--- src/rtl/mem_access_scheduler.sv ---
// Round-robin scheduler sharing one main-memory port among NUM_REQ cache controllers,
// with a req/ack watchdog. Define WB_PRIORITY_EN to favour writeback requesters.
module mem_access_scheduler #(
  parameter int NUM_REQ  = 4,
  parameter int MAX_WAIT = 15,
  parameter int IDX_W    = 2
) (
  input  logic               clk,
  input  logic               rst,
  input  logic [NUM_REQ-1:0] req,
  input  logic [NUM_REQ-1:0] req_wr,
  output logic [NUM_REQ-1:0] gnt,
  output logic [NUM_REQ-1:0] done,
  output logic               mem_req,
  output logic               mem_wr,
  input  logic               mem_ack,
  output logic               timeout_err,
  output logic [IDX_W-1:0]   cur_id
);

  typedef enum logic [1:0] {
    IDLE     = 2'b00,
    GRANT    = 2'b01,
    MEM_WAIT = 2'b10,
    RELEASE  = 2'b11
  } state_t;

  // wait_cnt_q counts MEM_WAIT cycles already completed, so the current cycle is the
  // MAX_WAIT-th one when it equals MAX_WAIT-1; the counter reads MAX_WAIT on exit.
  localparam logic [7:0] EXPIRE_CNT = 8'(MAX_WAIT - 1);
  localparam logic [7:0] CNT_MAX    = 8'hFF;

  state_t               state_q, state_d;
  logic [NUM_REQ-1:0]   gnt_q, gnt_d;
  logic [NUM_REQ-1:0]   done_q, done_d;
  logic                 mem_req_q, mem_req_d;
  logic                 mem_wr_q, mem_wr_d;
  logic                 timeout_err_q, timeout_err_d;
  logic [IDX_W-1:0]     cur_id_q, cur_id_d;
  logic [IDX_W-1:0]     rr_ptr_q, rr_ptr_d;
  logic                 wr_q, wr_d;
  logic [7:0]           wait_cnt_q, wait_cnt_d;

  logic [NUM_REQ-1:0]   cand;
  logic                 win_found;
  logic [IDX_W-1:0]     win_idx;
  logic [IDX_W-1:0]     scan_idx;
  logic                 expire;

`ifdef WB_PRIORITY_EN
  assign cand = (|(req & req_wr)) ? (req & req_wr) : req;
`else
  assign cand = req;
`endif

  // First candidate after rr_ptr, wrapping; rr_ptr itself is scanned last.
  always_comb begin
    win_found = 1'b0;
    win_idx   = '0;
    scan_idx  = '0;
    for (int k = 1; k <= NUM_REQ; k++) begin
      scan_idx = rr_ptr_q + IDX_W'(k);
      if (!win_found && cand[scan_idx]) begin
        win_found = 1'b1;
        win_idx   = scan_idx;
      end
    end
  end

  assign expire = (wait_cnt_q == EXPIRE_CNT);

  always_comb begin
    state_d       = state_q;
    gnt_d         = gnt_q;
    done_d        = '0;
    mem_req_d     = mem_req_q;
    mem_wr_d      = mem_wr_q;
    timeout_err_d = timeout_err_q;
    cur_id_d      = cur_id_q;
    rr_ptr_d      = rr_ptr_q;
    wr_d          = wr_q;
    wait_cnt_d    = wait_cnt_q;

    case (state_q)
      IDLE: begin
        if (win_found) begin
          gnt_d    = NUM_REQ'(1) << win_idx;
          cur_id_d = win_idx;
          wr_d     = req_wr[win_idx];
          state_d  = GRANT;
        end
      end
      GRANT: begin
        mem_req_d  = 1'b1;
        mem_wr_d   = wr_q;
        wait_cnt_d = '0;
        state_d    = MEM_WAIT;
      end
      MEM_WAIT: begin
        wait_cnt_d = (wait_cnt_q == CNT_MAX) ? wait_cnt_q : wait_cnt_q + 8'd1;
        if (mem_ack || expire) begin
          mem_req_d        = 1'b0;
          mem_wr_d         = 1'b0;
          done_d[cur_id_q] = 1'b1;
          state_d          = RELEASE;
          // An ack arriving on the expiry cycle wins over the watchdog.
          if (!mem_ack) begin
            timeout_err_d = 1'b1;
          end
        end
      end
      RELEASE: begin
        if (!req[cur_id_q]) begin
          gnt_d    = '0;
          rr_ptr_d = cur_id_q;
          cur_id_d = '0;
          state_d  = IDLE;
        end
      end
      default: begin
        state_d = IDLE;
      end
    endcase
  end

  always_ff @(posedge clk or negedge rst) begin
    if (!rst) begin
      state_q       <= IDLE;
      gnt_q         <= '0;
      done_q        <= '0;
      mem_req_q     <= 1'b0;
      mem_wr_q      <= 1'b0;
      timeout_err_q <= 1'b0;
      cur_id_q      <= '0;
      rr_ptr_q      <= IDX_W'(NUM_REQ - 1);
      wr_q          <= 1'b0;
      wait_cnt_q    <= '0;
    end else begin
      state_q       <= state_d;
      gnt_q         <= gnt_d;
      done_q        <= done_d;
      mem_req_q     <= mem_req_d;
      mem_wr_q      <= mem_wr_d;
      timeout_err_q <= timeout_err_d;
      cur_id_q      <= cur_id_d;
      rr_ptr_q      <= rr_ptr_d;
      wr_q          <= wr_d;
      wait_cnt_q    <= wait_cnt_d;
    end
  end

  assign gnt         = gnt_q;
  assign done        = done_q;
  assign mem_req     = mem_req_q;
  assign mem_wr      = mem_wr_q;
  assign timeout_err = timeout_err_q;
  assign cur_id      = cur_id_q;

endmodule

--- config.mk ---
export PLATFORM = asap7
export DESIGN_NAME = mem_access_scheduler
export DESIGN_NICKNAME = d
export VERILOG_FILES = /design/src/rtl/mem_access_scheduler.sv
export SDC_FILE = /design/constraint.sdc
export NUM_CORES = 1
export LEC_CHECK = 0
export BUFFER_PORTS_ARGS = -buffer_cell BUFx2_ASAP7_75t_R
export CAP_MARGIN = 10
export CORE_MARGIN = 1
export CORE_UTILIZATION = 57
export CORNER = BC
export CTS_CLUSTER_SIZE = 20
export DETAILED_ROUTE_END_ITERATION = 6
export PLACE_DENSITY_LB_ADDON = 0.15
export SLEW_MARGIN = 20
export SYNTH_ARGS = -nofsm -noshare
export SYNTH_HDL_FRONTEND = slang
export SYNTH_SLANG_ARGS = --single-unit
--- constraint.sdc ---
# times in ps, capacitances in fF
create_clock -name clk -period 270 [get_ports clk]
set_input_delay 13.5 -clock clk [delete_from_list [all_inputs] [get_ports clk]]
set_output_delay 13.5 -clock clk [all_outputs]
set_load 0.5 [all_outputs]
==> results by group, run 1 <==
Outcome
  – Outcome: completed

Placement
  – Dpl hpwl: 289 um
  – Final GP Congestion: 0.571
  – Port-buffer cells: 23
  – Cells after DPL: 240
  – Placed cell areas: 24.6 sq um

Global routing
  – First-pass GRT wire length: 619 um
  – M3 GRT Util: 0.152
  – Layer with the highest usage: M2
  – M2 usage: 0.159
  – Total gr overflow: 0
  – Global Route M4 Usage: 0.0201
  – Pin count of the biggest net entering global routing: 25
  – Total track usage: 0.0728
  – Vias in the first global route: 1,398

STA
  – Setup Total Neg Slack: 0 ps
  – Rel. slew slack: 0.748
  – Achievable frequency: approximately 4400 MHz
  – Slew @ Worst Pin: 80.5 ps
  – Final Skew: 3.01 ps
  – Final setup viols: 0
  – Fin. Hold Viols: 0
  – Post-layout min period: 225 ps
  – Final Max Tran Viols: 0
  – Final worst-path cycle share: 0.835
  – RSZ-0062 raised after global routing: no

Clock network
  – H-tree depth: 1
  – Clk sinks: 26
  – Num CTS Buffers: 3
  – Longest Clk Path Bufs: 2
  – Root buffer cell: BUFx2
  – Clock Latency Late Sink: 36 ps
  – CTS tree: done
  – Clock-pin slew on the worst setup and hold paths: 29 ps

Floorplanning
  – Core Footprint: 35.6 sq um
  – Initial Utilization: 0.588
  – Die X: around 8 um
  – I/O pin cnt: 24
  – Die height: between 8 and 9 um
  – Placement Rows: 22
  – Die area: 65.0 sq um

Cells and area
  – Number of diodes: 0
  – Cell Count, Final, Fillers Out: 247
  – Share of layout cells above drive strength 1: 0.281
  – Area delta synth->final: 19.8%
  – Final-stage net count: 216
  – Final instance area: 25.1 sq um

Route
  – Final WL: approximately 370 um
  – Detail Route Antenna Nets: 0
  – Via Count: 1,488
  – DR WL/cell: 1.50 um
  – Detail-routed via count per cell: 6.02
  – Initial DRC Count: 51
  – Residual DRC: 0
  – First-pass iteration count of the detailed router: 3

Synthesis
  – Most common cell in the netlist: INVx1
  – Asr flop ratio synth: 1.00
  – Register area share after synthesis: 0.470
  – YS warnings: 1
  – Primary FF master, synth: DFFASRHQNx1
  – Register bit total from synthesis: 26
  – Mapped Avg Cell Area: 0.138 sq um
  – Post-synth top area cell: DFFASRHQNx1
  – Gate Count Post-Synth: ~150
  – Yosys top cell area share: 0.470
  – Mapped cell area: roughly 21 sq um
  – Top cells by area, synth: DFFASRHQNx1 (47%), INVx1 (6.5%), AND3x1 (5.0%), AO21x1 (4.6%), OA21x2 (4.4%)
  – Distinct cell type count after synthesis: 30
  – Commonest cells post-synth: INVx1 (31), DFFASRHQNx1 (26), AND3x1 (12)

Worst setup path
  – CP Class: flop to flop
  – R2R depth: 6
  – Crit path DAT: roughly 250 ps
  – RR Startpoint: wait_cnt_q[0]
  – Crit. End Element: flop
  – Reg2Reg Setup Slack: 45 ps
  – Worst r2r dst: wait_cnt_q[4]
  – Worst-path fanout max: 7
  – Critical path startpoint category: flop
  – CP Launch Point: wait_cnt_q[0]
  – Worst Path Required: 296 ps

Min path
  – Min-delay src: req_wr[2]
  – Hold Path Stages: 3
  – Hold EP: wr_q
  – Hold Crit Class: input pin to flop

Power
  – Power density cells: approximately 24,000 mW/mm^2
  – Pleak: 11.3 nW
  – Worst VDD drop: 6.03 mV

Flow run
  – Max Cap Violations: 0
==> cell type report <==
type                       instances  area [sq um]
clock buffer                       3         0.219
fill                             198          10.5
inverter                          32          1.41
multi-input combinational         89          9.23
sequential                        26          9.86
tap                               44          1.28
tie                               26          1.14
timing repair buffer              27          1.97
==> layout by cell type (no fill, tap or decap), drive strengths merged <==
cell,n
INV,32
OAI21,3
AOI211,1
AND3,12
AO32,3
OA21,9
OR4,4
AND2,5
AO221,2
OAI22,6
OR3,5
AO21,12
DFFASRHQN,26
AOI21,2
AND4,2
NOR2,6
NAND2,9
OR2,2
OR5,1
TIEHI,26
BUF,30
OA211,5
==> report_power, final <==
part	total, mW	internal, mW	switching [mW]
Sequential	0.244	0.184	0.0606
Clock	0.0546	0.0153	0.0392
Combinational	0.312	0.151	0.161
Total	0.610	0.350	0.261
==> critical path, stage by stage (launching register included) <==
cell and delay [ps]:
DFFASRHQNx1 62, OR5x1 48, OR4x2 40, NAND2x2 13, AND2x4 18, AO21x2 13, OA211x2 19
==> cells by family after synthesis <==
kind of cell           synth area share
and+or+nand+nor                   0.209
buffers and inverters            0.0870
DFF                               0.470
AOI/OAI and AO/OA                 0.231
other                           0.00209
==> worst max-delay path by stage <==
stage / end / slack [ps] / cells past startpoint
global placement: wait_cnt_q[4] / 53 / 6
global route: wait_cnt_q[4] / 40 / 6
detailed placement: wait_cnt_q[4] / 50 / 6
CTS: wait_cnt_q[4] / 47 / 6
finish: wait_cnt_q[4] / 45 / 6
floorplan: wait_cnt_q[4] / 58 / 6
==> registers in the layout (all words and copies together), names as in the netlist <==
register     count
cur_id           2
done             4
gnt              4
mem_req          1
mem_wr           1
rr_ptr_q         2
state_q          2
timeout_err      1
wait_cnt_q       8
wr_q             1
==> stage by stage <==
stage               setup slack, ps  total power [mW]  hold slack [ps]  utilization
floorplan                      58.1             0.514            -12.3            -
global placement               53.1             0.549             28.2        0.691
detailed placement             49.7             0.557             28.6        0.691
CTS                            46.6             0.612             1.84        0.705
global route                   40.2             0.634            0.820        0.705
finish                         44.6             0.610             1.91        0.705
==> routing by layer <==
layer  part of all wire  wire length [um]
M2                 0.36               133
M3                 0.52               191
M4                0.092                34
M5                0.032                12
M6                    0                 0
M7                    0                 0
==> what timing repair did <==
item	4_1_cts	5_1_grt
resized for setup	0	0
hold endpoints to repair	24	0
hold buffers	4	0
setup buffers	0	0
Power figures use the tool's default switching activity.
==> run 2: changes to the inputs <==
Settings changed: ABC_AREA set to 1, CORE_UTILIZATION 57 to 53.
Clock period 270 ps to 200 ps, I/O delays scaled along.
==> run 2 against run 1 <==
Compared with the run above: the run now ends with setup timing unresolved; die area is 24% higher; cell count increased by 34%; sequential power rose by 13%; combinational power increased to 2.7 times the previous value; routed wire length increased by 25%; critical path depth is 5 higher; sequential share of layout area shrank 9.6 points; worst setup slack got worse by 59 ps; synthesized cell count up 31%; power up 99%; non-clock buffer count up 30; clock power up 55%; largest cell class is now multi-input combinational cells.
==> results by group, run 2 <==
Floorplanning
  – Core Footprint: 46.7 sq um (+31%)
  – Die area: 80.4 sq um (+24%)
  – I/O pin cnt: 24 (unchanged)
  – Initial Utilization: 0.551 (-0.0372)
  – Die X: 8.97 um (+11%)
  – Placement Rows: 25 (+14%)
  – Die height: 8.97 um (+11%)

Worst setup path
  – R2R depth: 11 (+5)
  – Worst-path fanout max: 8 (+1)
  – Critical path startpoint category: flop
  – Worst Path Required: 225 ps (-71 ps)
  – Crit path DAT: 240 ps (-11 ps)
  – CP Class: flop to flop
  – Crit. End Element: flop

STA
  – Final setup viols: 5 (+5)
  – Final Max Tran Viols: 0 (unchanged)
  – Rel. slew slack: 0.745 (-0.00304)
  – Final worst-path cycle share: 1.07 (+0.239)
  – Slew @ Worst Pin: 81.5 ps (+0.973 ps)
  – Fin. Hold Viols: 0 (unchanged)
  – Final Skew: 3.64 ps (+0.634 ps)
  – Post-layout min period: 215 ps (-10.7 ps)
  – RSZ-0062 raised after global routing: yes
  – Fin worst setup slack: -14.7 ps (-59.3 ps)
  – Achievable frequency: 4660 MHz (+5.0%)
  – Setup Total Neg Slack: -45.0 ps (-45.0 ps)

Synthesis
  – Gate Count Post-Synth: 199 (+31%)
  – Asr flop ratio synth: 1.00 (unchanged)
  – Top cells by area, synth: DFFASRHQNx1 (38%), NAND2x1 (7.8%), INVx1 (7.1%), NOR2x1 (5.8%), AOI21x1 (5.0%)
  – Yosys top cell area share: 0.383 (-0.0872)
  – Commonest cells post-synth: INVx1 (42), DFFASRHQNx1 (26), NAND2x1 (23)
  – Distinct cell type count after synthesis: 27 (-10%)
  – YS warnings: 1 (unchanged)
  – Mapped cell area: 25.7 sq um (+23%)
  – Register area share after synthesis: 0.383 (-0.0872)
  – Mapped Avg Cell Area: 0.129 sq um (-6.2%)
  – Most common cell in the netlist: INVx1
  – Register bit total from synthesis: 26 (unchanged)
  – Primary FF master, synth: DFFASRHQNx1
  – Post-synth top area cell: DFFASRHQNx1

Cells and area
  – Number of diodes: 0 (unchanged)
  – Cell Count, Final, Fillers Out: 331 (+34%)
  – Most common cell after layout, fill and taps aside: INVx1
  – Number of flip-flops in the largest register: 8 (unchanged)
  – Final Util: 0.713 (+0.00828)
  – Commonest cells after routing, fill and taps aside: INVx1 (38), BUFx2 (36), DFFASRHQNx1 (26), TIEHIx1 (26), NAND2x1 (21)
  – Area delta synth->final: 29.4%
  – Biggest register: wait_cnt_q
  – Final-stage net count: 293 (+36%)
  – Share of layout cells above drive strength 1: 0.342 (+0.0608)

Flow run
  – Max Cap Violations: 0 (unchanged)

Clock network
  – Root buffer cell: BUFx2
  – H-tree depth: 1 (unchanged)
  – Num CTS Buffers: 3 (unchanged)
  – Longest Clk Path Bufs: 2 (unchanged)
  – Clk sinks: 26 (unchanged)
  – CTS tree: done
  – Clock-pin slew on the worst setup and hold paths: 33 ps (+5 ps)
  – Clock Latency Late Sink: 37 ps (+2 ps)

Placement
  – Cells after DPL: 313 (+30%)
  – Port-buffer cells: 23 (unchanged)
  – Final GP Congestion: 0.528 (-7.6%)
  – Dpl hpwl: 370 um (+28%)
  – DP Worst Slack: -11.5 ps (-61.3 ps)

Route
  – Residual DRC: 0 (unchanged)
  – DR WL/cell: 1.40 um (-6.8%)
  – Detail-routed via count per cell: 5.68 (-5.7%)
  – Final WL: 462 um (+25%)
  – Initial DRC Count: 18 (-65%)
  – Detail Route Antenna Nets: 0 (unchanged)
  – First-pass iteration count of the detailed router: 3 (unchanged)
  – Via Count: 1,880 (+26%)

Power
  – Net switching power: 0.576 mW (+120%)
  – Pleak: 17.7 nW (+56%)
  – Clock Power Share: 0.070 (-0.019)
  – Worst VDD drop: 7.07 mV (+17%)
  – Power density cells: 36,400 mW/mm^2 (+50%)
  – Flop pwr share: 0.227 (-0.173)
  – Sw Ratio: 0.475 (+0.0482)
  – Gate power share: 0.703 (+0.192)
  – Int Pwr: 0.636 mW (+82%)

Outcome
  – Failing checks: setup timing
  – Outcome: finished, violations left

Global routing
  – First-pass GRT wire length: 752 um (+21%)
  – Total track usage: 0.0746 (+0.00178)
  – Pin count of the biggest net entering global routing: 25 (unchanged)
  – Vias in the first global route: 1,765 (+26%)
  – Total gr overflow: 0 (unchanged)

Min path
  – Hold Crit Class: input pin to flop
  – Hold Path Stages: 6 (+3)
run 2: cell types whose count changed in the layout (fill, tap and decap cells not counted), sizes merged, moves of 3 or more:
cell   delta
BUF      +30
NAND2    +20
NOR2     +16
INV      +14
AOI21     +9
OA21      -7
AO32      +6
NAND3     +5
OA211     -5
OR3       -5
XOR2      +5
OAI22     -4
OR4       -4
AND3      -3
run 2: layer usage:
layer | global-route usage | wire length [um]
M2 | 0.178 | 184
M3 | 0.142 | 221
M4 | 0.0257 | 47
M5 | 0.0192 | 9
M6 | 0 | 0
M7 | 0 | 0
run 2: through the flow:
stage	total power [mW]	hold slack [ps]	cell area, sq um
after floorplan	0.899	-15.8	26.9
after global placement	1.06	25.5	31.4
after detailed placement	1.07	25.7	31.4
after CTS	1.19	6.79	33.0
after global routing	1.26	7.29	33.3
final	1.21	6.72	33.3
run 2: kinds of logic (layout without fill, tap and decap cells):
kind of cell              count (synthesis)  in the layout  synth area share
and+or+nand+nor                          75             75             0.299
buffers and inverters                    49            106             0.101
AOI/OAI and AO/OA                        43             43             0.184
DFF                                      26             26             0.383
xor gates and xnor gates                  5              5            0.0312
other                                     1             26           0.00170
run 2: worst max-delay path, cell delays in order (launching register included):
cell and delay [ps]:
DFFASRHQNx1 47, BUFx6f 20, XOR2x2 33, INVx2 9
NOR2x1 12, BUFx3 15, NOR3x1 8, NAND2x1 13
AOI21x1 12, NAND2x1 11, AOI21x1 9, AOI21x1 9
run 2: repair_timing:
item	CTS	global route
gates resized for setup	6	2
hold buffers	10	0
setup buffers	3	1
pin swaps	9	5
endpoints found under the hold margin	29	0
setup endpoints to repair	7	11
run 2: worst paths after layout:
path / startpoint / to / slack [ps]
worst max-delay path: rr_ptr_q[0] / wr_q / -15
worst min-delay path: req_wr[3] / wr_q / 7
worst max register to register: rr_ptr_q[0] / wr_q / -15
worst min register to register: wr_q / mem_wr / 40
max in group asynchronous: rst / wait_cnt_q[7] / 153
min in group asynchronous: rst / rr_ptr_q[1] / 9
run 2: final cells by class:
type	instances	area, sq um
multi-input combinational	123	13.6
fill	266	13.4
sequential	26	9.86
timing repair buffer	57	4.86
inverter	45	2.10
tap	50	1.46
tie	26	1.14
clock buffer	3	0.219
clock inverter	1	0.0729
run 2: power by group through the flow:
stage / clock network (mW) / registers, mW / logic, mW
after floorplan: 0 / 0.278 / 0.620
after global placement: 0 / 0.278 / 0.784
after detailed placement: 0 / 0.279 / 0.789
after CTS: 0.0860 / 0.274 / 0.831
after global routing: 0.0896 / 0.278 / 0.890
final: 0.0848 / 0.275 / 0.852
==> run 3: changes to the inputs <==
Settings changed: CORE_ASPECT_RATIO set to 1.5.
==> run 3 against run 2 <==
Compared with the run above: the flow still finishes with violations (setup timing); worst setup slack better by 1.4 ps; fmax is 0.64% higher; die area is 0.70% higher; sequential power hardly changed; power is 1.2% higher; critical path depth is 3 lower; worst hold slack better by 0.063 ps; routed wire length is 2.2% lower; critical path type unchanged.
==> results by group, run 3 (synthesis gave the netlist of run 2 again) <==
Cells and area
  – Biggest register: wait_cnt_q
  – Commonest cells after routing, fill and taps aside: INVx1 (38), BUFx2 (36), DFFASRHQNx1 (26), TIEHIx1 (26), NAND2x1 (20)
  – Number of diodes: 0 (unchanged)
  – Share of layout cells above drive strength 1: 0.343 (+0.00122)
  – Most common cell after layout, fill and taps aside: INVx1
  – Final-stage net count: 292 (-0.34%)
  – Area delta synth->final: 31.0%
  – Number of flip-flops in the largest register: 8 (unchanged)

Worst setup path
  – Bufs and invs on worst path: 2 (-1)
  – Slowest-stage cell, CP: DFFASRHQNx1
  – CP max stage delay: 47 ps (about the same)
  – Crit path DAT: 238 ps (about the same)
  – CP top delay family: compound AO/OA/AOI/OAI gates
  – Critical path startpoint category: flop
  – Cell mode on critical path: OAI21x1
  – Crit. End Element: flop
  – Worst Path Required: 225 ps (about the same)
  – CP Class: flop to flop
  – Worst-path fanout max: 8 (unchanged)
  – Cells along the critical path: BUFx6f -> XOR2x2 -> OAI21x1 -> NAND3x1 -> NOR2x1 -> OAI21x1 -> BUFx3 -> AO32x1

Placement
  – Final GP Congestion: 0.520 (-1.5%)
  – Dpl hpwl: 359 um (-2.8%)
  – Port-buffer cells: 23 (unchanged)
  – DP Worst Slack: -11.2 ps (+0.336 ps)

Route
  – Detail Route Antenna Nets: 0 (unchanged)
  – Final WL: 452 um (-2.2%)
  – First-pass iteration count of the detailed router: 3 (unchanged)
  – Via Count: 1,859 (-1.1%)
  – Initial DRC Count: 26 (+8)
  – Detail-routed via count per cell: 5.44 (-4.3%)
  – DR WL/cell: 1.32 um (-5.3%)
  – Residual DRC: 0 (unchanged)

Power
  – Pleak: 17.9 nW (+1.1%)
  – Worst VDD drop: 17.5 mV (+150%)
  – Power density cells: 36,400 mW/mm^2 (about the same)

Global routing
  – Total track usage: 0.0718 (-0.00278)
  – Vias in the first global route: 1,855 (+5.1%)
  – Total gr overflow: 0 (unchanged)
  – First-pass GRT wire length: 759 um (+0.93%)
  – Pin count of the biggest net entering global routing: 25 (unchanged)

STA
  – Post-layout min period: 213 ps (-1.36 ps)
  – Achievable frequency: 4690 MHz (+0.64%)
  – Rel. slew slack: 0.766 (+0.0208)
  – RSZ-0062 raised after global routing: yes
  – Final worst-path cycle share: 1.07 (-0.00679)
  – Slew @ Worst Pin: 74.8 ps (-6.67 ps)
  – Fin. Hold Viols: 0 (unchanged)
  – Final Skew: 4.06 ps (+0.416 ps)
  – Final setup viols: 5 (unchanged)
  – Setup Total Neg Slack: -52.5 ps (-7.47 ps)
  – Fin worst setup slack: -13.4 ps (+1.36 ps)
  – Final Max Tran Viols: 0 (unchanged)

Min path
  – Hold Crit Class: input pin to flop

Clock network
  – Clock-pin slew on the worst setup and hold paths: 33 ps (about the same)
  – H-tree depth: 1 (unchanged)
  – Root buffer cell: BUFx2
  – CTS tree: done
  – Num CTS Buffers: 3 (unchanged)
  – Clk sinks: 26 (unchanged)
  – Longest Clk Path Bufs: 2 (unchanged)
  – Clock Latency Late Sink: 38 ps (about the same)

Outcome
  – Failing checks: setup timing
  – Outcome: finished, violations left

Floorplanning
  – Die area: 81.0 sq um (+0.70%)
  – I/O pin cnt: 24 (unchanged)
  – Die height: 10.5 um (+17%)
  – Core Footprint: 47.0 sq um (+0.75%)
  – Initial Utilization: 0.547 (-0.00410)
  – Die X: 7.69 um (-14%)
  – Placement Rows: 31 (+24%)

Flow run
  – Max Cap Violations: 0 (unchanged)
## run 3: cell types whose count changed in the layout (fill, tap and decap cells not counted), sizes merged
cell	before	now
INV	46	45
## run 3: path summary, 6_finish.rpt
kind | start | to | slack (ps) | cells past startpoint
max | rr_ptr_q[0] | gnt[3] | -13 | 8
min | req_wr[0] | wr_q | 7 | 6
max reg2reg | rr_ptr_q[0] | gnt[3] | -13 | 8
min reg2reg | wr_q | mem_wr | 41 | 1
max in group asynchronous | rst | state_q[0] | 155 | 5
min in group asynchronous | rst | rr_ptr_q[0] | 11 | 5
## run 3: cell type report
cell class                      instances  area [sq um]
Multi-Input combinational cell        123          13.6
Fill cell                             281          13.3
Sequential cell                        26          9.86
Timing Repair Buffer                   56          4.83
Inverter                               45          2.10
Tap cell                               62          1.81
Tie cell                               26          1.14
Clock buffer                            4         0.394
## run 3: routing by layer
metal / routed length [um] / GRT usage / vias to the layer above
M1: - / - / 769
M2: 143 / 0.130 / 1006
M3: 267 / 0.172 / 66
M4: 21 / 0.0139 / 18
M5: 20 / 0.0260 / 0
M6: 0 / 0 / 0
M7: 0 / 0 / -
## run 3: what timing repair did
action / CTS / global route
endpoints found under the hold margin: 27 / 1
endpoints found under the setup margin: 5 / 10
resized for setup: 7 / 5
setup buffers: 7 / 2
hold buffers: 9 / 1
pin swaps: 14 / 18
## run 3: worst min-delay path, stage by stage
cell	delay (ps)
BUFx2	10
BUFx2	12
INVx1	5
NAND2x1	6
AOI21x1	9
AOI21x1	6
## run 3: power breakdown
group | total (mW) | internal [mW] | leakage [nW] | switching (mW)
clock | 0.103 | 0.0432 | 0.283 | 0.0598
combinational | 0.848 | 0.376 | 14.9 | 0.471
sequential | 0.275 | 0.237 | 2.78 | 0.0384
total | 1.23 | 0.656 | 17.9 | 0.570
## run 3: through the flow
stage | cell area [sq um] | hold WS [ps] | instances | util | total power [mW]
floorplan | 26.9 | -15.8 | 224 | - | 0.899
global route | 33.7 | 6.87 | 342 | 0.717 | 1.27
global placement | 31.2 | 25.6 | 319 | 0.663 | 1.04
CTS | 33.3 | 0.0444 | 339 | 0.708 | 1.21
detailed placement | 31.2 | 25.3 | 319 | 0.663 | 1.04
finish | 33.7 | 6.78 | 342 | 0.717 | 1.23
